## src/rtl/register_bank_ab_pkg.sv

```systemverilog
// Shared constants and types for the architectural register bank and its dump port.
package register_bank_ab_pkg;

    localparam int unsigned REG_ADDR_W = 5;
    localparam int unsigned NUM_REGS   = 32;

    // Well-known register indices, shared with the RegDst mux
    localparam logic [REG_ADDR_W-1:0] REG_ZERO = 5'd0;
    localparam logic [REG_ADDR_W-1:0] REG_SP   = 5'd29;
    localparam logic [REG_ADDR_W-1:0] REG_30   = 5'd30;
    localparam logic [REG_ADDR_W-1:0] REG_RA   = 5'd31;

    typedef enum logic [1:0] {
        IDLE = 2'd0,
        SEND = 2'd1,
        DONE = 2'd2
    } dump_state_e;

endpackage

```

## src/rtl/register_bank_ab_reg_dump_fsm.sv

```systemverilog
// Sequencer for the debug dump port: walks indices 0..31 over a valid/ready handshake.
module register_bank_ab_reg_dump_fsm
    import register_bank_ab_pkg::*;
(
    input  logic                  clk,
    input  logic                  reset,
    input  logic                  dump_start,
    input  logic                  dump_ready,
    output logic                  dump_valid,
    output logic [REG_ADDR_W-1:0] dump_index,
    output logic                  dump_busy,
    output logic                  dump_done
);

    dump_state_e           state;
    dump_state_e           state_next;
    logic [REG_ADDR_W-1:0] index_next;

    // Next state and index; the index saturates at the last register
    always_comb begin
        state_next = state;
        index_next = dump_index;
        unique case (state)
            IDLE: begin
                if (dump_start) begin
                    state_next = SEND;
                    index_next = '0;
                end
            end
            SEND: begin
                if (dump_ready) begin
                    if (dump_index == REG_RA) begin
                        state_next = DONE;
                    end else begin
                        index_next = REG_ADDR_W'(dump_index + 1'b1);
                    end
                end
            end
            DONE:    state_next = IDLE;
            default: state_next = IDLE;
        endcase
    end

    // Handshake outputs are registered decodes of the next state
    always_ff @(posedge clk or posedge reset) begin
        if (reset) begin
            state      <= IDLE;
            dump_index <= '0;
            dump_valid <= 1'b0;
            dump_busy  <= 1'b0;
            dump_done  <= 1'b0;
        end else begin
            state      <= state_next;
            dump_index <= index_next;
            dump_valid <= (state_next == SEND);
            dump_busy  <= (state_next != IDLE);
            dump_done  <= (state_next == DONE);
        end
    end

endmodule

```

## src/rtl/register_bank_ab.sv

```systemverilog
// 32-entry register file with write-first bypassed read ports, A/B operand latches and a dump port.
module register_bank_ab
    import register_bank_ab_pkg::*;
#(
    parameter int unsigned DATA_W   = 32,
    parameter int unsigned SP_INDEX = 29,
    parameter int unsigned SP_RESET = 227
) (
    input  logic                  clk,
    input  logic                  reset,
    input  logic                  RegWrite,
    input  logic [REG_ADDR_W-1:0] WriteReg,
    input  logic [DATA_W-1:0]     WriteData,
    input  logic [REG_ADDR_W-1:0] ReadReg1,
    input  logic [REG_ADDR_W-1:0] ReadReg2,
    input  logic                  LoadAB,
    output logic [DATA_W-1:0]     ReadData1,
    output logic [DATA_W-1:0]     ReadData2,
    output logic [DATA_W-1:0]     A,
    output logic [DATA_W-1:0]     B,
    input  logic                  dump_start,
    input  logic                  dump_ready,
    output logic                  dump_valid,
    output logic [REG_ADDR_W-1:0] dump_index,
    output logic [DATA_W-1:0]     dump_data,
    output logic                  dump_busy,
    output logic                  dump_done
);

    logic [DATA_W-1:0] mem [NUM_REGS];
    logic              wr_en;

    assign wr_en = RegWrite && (WriteReg != REG_ZERO);

    // Storage; entry 0 is never written so it reads zero forever
    always_ff @(posedge clk or posedge reset) begin
        if (reset) begin
            for (int unsigned i = 0; i < NUM_REGS; i++) begin
                mem[i] <= (i == SP_INDEX) ? DATA_W'(SP_RESET) : '0;
            end
        end else if (wr_en) begin
            mem[WriteReg] <= WriteData;
        end
    end

    // Three bypassed read muxes: rs, rt and the dump index
    assign ReadData1 = (wr_en && (WriteReg == ReadReg1))   ? WriteData : mem[ReadReg1];
    assign ReadData2 = (wr_en && (WriteReg == ReadReg2))   ? WriteData : mem[ReadReg2];
    assign dump_data = (wr_en && (WriteReg == dump_index)) ? WriteData : mem[dump_index];

    // Operand latches capture the bypassed values
    always_ff @(posedge clk or posedge reset) begin
        if (reset) begin
            A <= '0;
            B <= '0;
        end else if (LoadAB) begin
            A <= ReadData1;
            B <= ReadData2;
        end
    end

    register_bank_ab_reg_dump_fsm u_dump (
        .clk        (clk),
        .reset      (reset),
        .dump_start (dump_start),
        .dump_ready (dump_ready),
        .dump_valid (dump_valid),
        .dump_index (dump_index),
        .dump_busy  (dump_busy),
        .dump_done  (dump_done)
    );

endmodule

```

## config.mk

```make
export PLATFORM = asap7
export DESIGN_NAME = register_bank_ab
export DESIGN_NICKNAME = d
export VERILOG_FILES = /design/src/rtl/register_bank_ab_pkg.sv /design/src/rtl/register_bank_ab_reg_dump_fsm.sv /design/src/rtl/register_bank_ab.sv
export SDC_FILE = /design/constraint.sdc
export NUM_CORES = 2
export LEC_CHECK = 0
export ABC_CLOCK_PERIOD_IN_PS = 13770
export BUFFER_PORTS_ARGS = -buffer_cell BUFx3_ASAP7_75t_R
export CAP_MARGIN = 30
export CORE_ASPECT_RATIO = 0.7
export CORE_MARGIN = 3
export CORE_UTILIZATION = 45
export CORNER = TC
export CTS_CLUSTER_SIZE = 20
export DETAILED_ROUTE_END_ITERATION = 12
export MAX_ROUTING_LAYER = M5
export PLACE_DENSITY = 0.71
export SLEW_MARGIN = 10
export SYNTH_ARGS = -nofsm -noshare
export SYNTH_HDL_FRONTEND = slang
export SYNTH_SLANG_ARGS = --single-unit
export TNS_END_PERCENT = 20
```

## constraint.sdc

```tcl
# times in ps, capacitances in fF
create_clock -name clk -period 13770 [get_ports clk]
set_clock_uncertainty 5 [all_clocks]
set_input_delay 2065.5 -clock clk [delete_from_list [all_inputs] [get_ports clk]]
set_output_delay 2065.5 -clock clk [all_outputs]
set_load 1 [all_outputs]
```

# Word level (Yosys, flattened, before mapping)
# Cells that the tools add are included.
# word_totals
register_bits	1098
# op_classes
n_addsub	1
magnitude_cmp	5
eq_ne	10
n_mux	23
n_bitwise	4
reduce_logical	10
# op_table
operator	count
bitwise mux 1024 bit	1
binary-select mux 32 bit (select 5 bit)	3
two-way mux 32 bit	10
demux 32 bit (select 5 bit)	1
>= comparator 6 bit, second input constant	4
NOT 5 -> 6 bit	4
equality test 5 bit	3
two-way mux 5 bit	3
case mux 5 bit (2 select lines)	1
less-than comparator 6 x 1 -> 1 bit, second input constant	1
two-way mux 2 bit	3
!= test 2 bit, second input constant	3
adder 5 x 1 -> 5 bit, second input constant	1
equality test 5 bit, second input constant	1
logical AND 1 bit	5
nonzero test 5 bit	1
equality test 2 x 1 -> 1 bit, second input constant	2
case mux 2 bit (2 select lines)	1
AND reduction 4 bit	1
nonzero test 2 bit	2
equality test 2 bit, second input constant	1
zero test 2 bit	1

# Logic depth before layout (Yosys ltp)
# logic_depth
depth_word	6
mapped_depth	9
ltp_nobuf	6

# Modules after synthesis
# Synthesis repeated with hierarchy kept, for this count alone.
# hier_totals
cells_unflattened	8966
hier_area_um2	1144.107
# by_module_without_submodules
mod	instances	cells_each	area_per_inst_um2	seq_area_each_um2
register_bank_ab	1	8919	1137.896	400.308
register_bank_ab_reg_dump_fsm	1	47	6.211	3.033

# Least setup slack after synthesis
# No wires, ideal clock.
# synth_path
path_type	input-to-output
start	input ReadReg1[0]
end	output ReadData1[10]
arrival_ps	2293.5
required_time_ps	11699.5
setup_slack_ps	9406.0
cell_stages	8
path_buffers	4
cell_sequence	BUFx4f > BUFx6f > BUFx3 > BUFx2 > OA211x2 > OR4x1 > OA22x2 > AO22x1
# synth_via
elab_chain_len	5
# synth_rtl
element	line_no	text
from (decl)	register_bank_ab.sv:14	input logic [REG_ADDR_W-1:0] ReadReg1,
NOT 5 -> 6 bit (implied by the code)	register_bank_ab.sv:47	assign ReadData1 = (wr_en && (WriteReg == ReadReg1)) ? WriteData : mem[ReadReg1];
binary-select mux 32 bit (select 5 bit)	register_bank_ab.sv:47	
two-way mux 32 bit (implied by the code) (2 in series)	register_bank_ab.sv:47	
two-way mux 32 bit *	register_bank_ab.sv:47	
to (decl)	register_bank_ab.sv:17	output logic [DATA_W-1:0] ReadData1,
# Every way passes the cells marked *; elsewhere a longest branch is shown, timed or not. The select of a mux whose other input is x is not followed.

# Worst setup path in the final report
# layout_path
start	input ReadReg1[0]
end	output ReadData1[23]
# Same word-level chain as after synthesis.

==> flow_metrics.tcl <==
set metrics [dict create \
    drc_errors 0 \
    clk_latency_ps 107 \
    cts_max_path_buffers 3 \
    ir_worst_vdd_v 0.000189 \
    cts.sinks 1065 \
    stdcell_count 10100 \
    synth_area_sq_um 1160 \
    synth_xor_area_share_pct 0.212 \
    r2r_cells 7 \
    ys_async_sr_fraction_pct 100 \
    synth_area_leader_cell "DFFASRHQNx1" \
    nNetsFinal 9640 \
    hpwl_um 24500 \
    wl_per_cell_um 4.10 \
    num_vias 100000 \
    slew_violations 58 \
    rsz0062_at_grt "false" \
    p_sw_share_pct 38.9 \
    cts-buffers-inserted 60 \
    tns_ps 0 \
    ant_nets 0 \
    clock_power_share_pct 18.5 \
    worstMarginPinSlew_ps 353 \
    r2r-start "u_dump.dump_index[0]" \
    fin_crit_ps 4778 \
    cp-start-kind "input pin" \
    grt_pass1_wl_um 56800 \
    grt_usage_pct 18.9 \
    synthSimpleGateAreaFrac_pct 18.7 \
    rr_endpoint "u_dump.dump_index[3]" \
    hold_violations 0 \
    final_common_cell "NAND2x1" \
    wirelength_um 41300 \
    final_cell_mix "NAND2x1 (1524), OA21x2 (1211), DFFASRHQNx1 (1065), TIEHIx1 (1065), AO21x1 (1033)" \
    ios 221 \
    cp.arrival_ps 2708 \
    yosysWarningCount 1 \
    synth-seq-cells 1065 \
    intPower_uw 262 \
    rrSetupSlack_ps 13282 \
    core_area_sq_um 2550 \
    status "complete, but fails checks" \
    synth_seq_area_share_pct 34.9 \
    avgViaCountPerCell 9.93 \
    syn_avg_cell_area_sq_um 0.128 \
    drive_gt1_share_pct 34.6 \
    die_w_um 66.6 \
    place.gp.congestion 0.688 \
    fmax_mhz 209 \
    htreeDepth 2 \
    cp_max_fo 96 \
    cts.clk_slew.worst_paths_ps 15 \
    overflow 0 \
    drv_cap 0 \
    power_density_nw_per_um2 355 \
    post_cts_resized 0 \
    initial_core_util_pct 45.3 \
    core.rowCount 156 \
    synth.area.top_cells "DFFASRHQNx1 (35%), NAND2x1 (12%), OA21x2 (11%)" \
    synthAdderAreaFrac_pct 0 \
    synth_cell_type_count 43 \
    leakagePower_uw 0.876 \
    grt_max_degree 175 \
    crit_start "ReadReg1[0]" \
    grt_pass1_vias 79900 \
    critPathRequiredTime_ps 11700 \
    cts_tree "done" \
    fill_cells 12400 \
    die_area_sq_um 3220 \
    setup_viol 0 \
    ctsHoldBuffers 0 \
    root_buffer "BUFx16f" \
    synth_flop_cell "DFFASRHQNx1" \
    area.growth.synth_to_final_pct 4.84 \
    antenna_cells 0 \
    drt_iter0_drc 3786 \
    violations "max-slew violations" \
    port_buffers 220 \
    dr.pass1.iters 8 \
    min_period_over_period_pct 34.7 \
    die_h_um 48.4 \
    cp-end-kind "output pin" \
    setup.worst_path.end "ReadData1[23]" \
    synth_comb_area_leader "compound AO/OA/AOI/OAI gates" \
    crit_type "in2out" \
    seqPwrFrac_pct 30.7 \
    postCtsSetupBuffers 0 \
    slew_headroom_pct -10.4 \
    power_frac_comb_pct 50.8 \
    netlist.area_leader.share_pct 34.9 \
    placed_cells 9978 \
    synth_compound_area_share_pct 36.9 \
    p_switching_uw 167 \
    hp-class "reg2reg" \
    netlist_instances 9056 \
]
[kinds of logic (layout without fill, tap and decap cells)]
family,count (synthesis),count (layout)
compound gates,3853,3853
buf+inv,1687,1173
flops,1065,1065
other cells,1,1065
xor+xnor,15,15
simple gates,2435,2435
[sequential cells by signal, summed over array words and instances (netlist names)]
name and cells:
u_dump.state 2, A 32, u_dump.dump_busy 1, B 32, mem 992, u_dump.dump_done 1
u_dump.dump_index 5
[cells in the mapped netlist (91+ instances only)]
master,number
AOI22x1,96
NOR2x1,128
OR3x1,142
AO21x1,1033
INVx1,679
AND3x1,106
AND2x2,371
DFFASRHQNx1,1065
BUFx3,91
NAND2x1,1524
BUFx2,880
OR4x1,131
OAI22x1,95
OA211x2,996
OA21x2,1211
[power groups by stage]
stage	registers (uW)	clock network, uW	logic (uW)
3_5_place_dp	133	0	213
3_3_place_gp	133	0	211
5_1_grt	133	81.6	223
6_report	132	79.4	218
4_1_cts	132	78.8	213
2_1_floorplan	135	0	177
[critical path, cell delays in order]
cell,delay (ps)
BUFx12,25
BUFx3,87
BUFx3,90
BUFx10,61
BUFx24,49
NAND2x1,18
OA211x2,43
AO21x1,24
OR4x1,42
OA21x2,24
AO22x1,33
BUFx3,23
[how the worst min path moves through the flow]
| stage | start | cells past startpoint | endpoint |
|---|---|---|---|
| after floorplan | u_dump.state[1] | 1 | u_dump.dump_busy |
| after global placement | u_dump.state[1] | 1 | u_dump.dump_busy |
| after detailed placement | B[2] | 2 | B[2] |
| after CTS | u_dump.state[1] | 1 | u_dump.dump_busy |
| after global routing | B[2] | 2 | B[2] |
| final | u_dump.state[1] | 1 | u_dump.dump_busy |
[area by class of cell]
cell class              count  area, sq um  share of cell area, %
multi-input cells        6303          645                   53.2
clock inverters             5         1.30                  0.107
clock buffers              76         27.6                   2.27
repair buffers            410         44.1                   3.64
well taps                 470         13.7                   1.13
flip-flops and latches   1065          404                   33.3
tie cells                1065         46.6                   3.84
inverters                 682         30.1                   2.49
[routing by layer]
layer / vias to the layer above / wire, um / track usage (%)
M7: - / 0 / -
M6: 0 / 0 / -
M5: 0 / 1280 / 2.58
M4: 977 / 8670 / 6.11
M3: 12200 / 18700 / 28.0
M2: 55200 / 12700 / 34.5
M1: 31700 / - / -
[through the flow]
step	total power [uW]	util (%)	setup slack (ps)	hold slack (ps)	area, sq um
6_report	430	47.5	8992	64.4	1210
5_1_grt	438	47.5	9016	66.3	1210
4_1_cts	424	47.3	9028	64.2	1210
3_5_place_dp	346	46.2	9029	64.0	1180
3_3_place_gp	344	46.1	9042	62.9	1180
2_1_floorplan	312	-	7661	61.7	1200
Power figures use the tool's default switching activity.
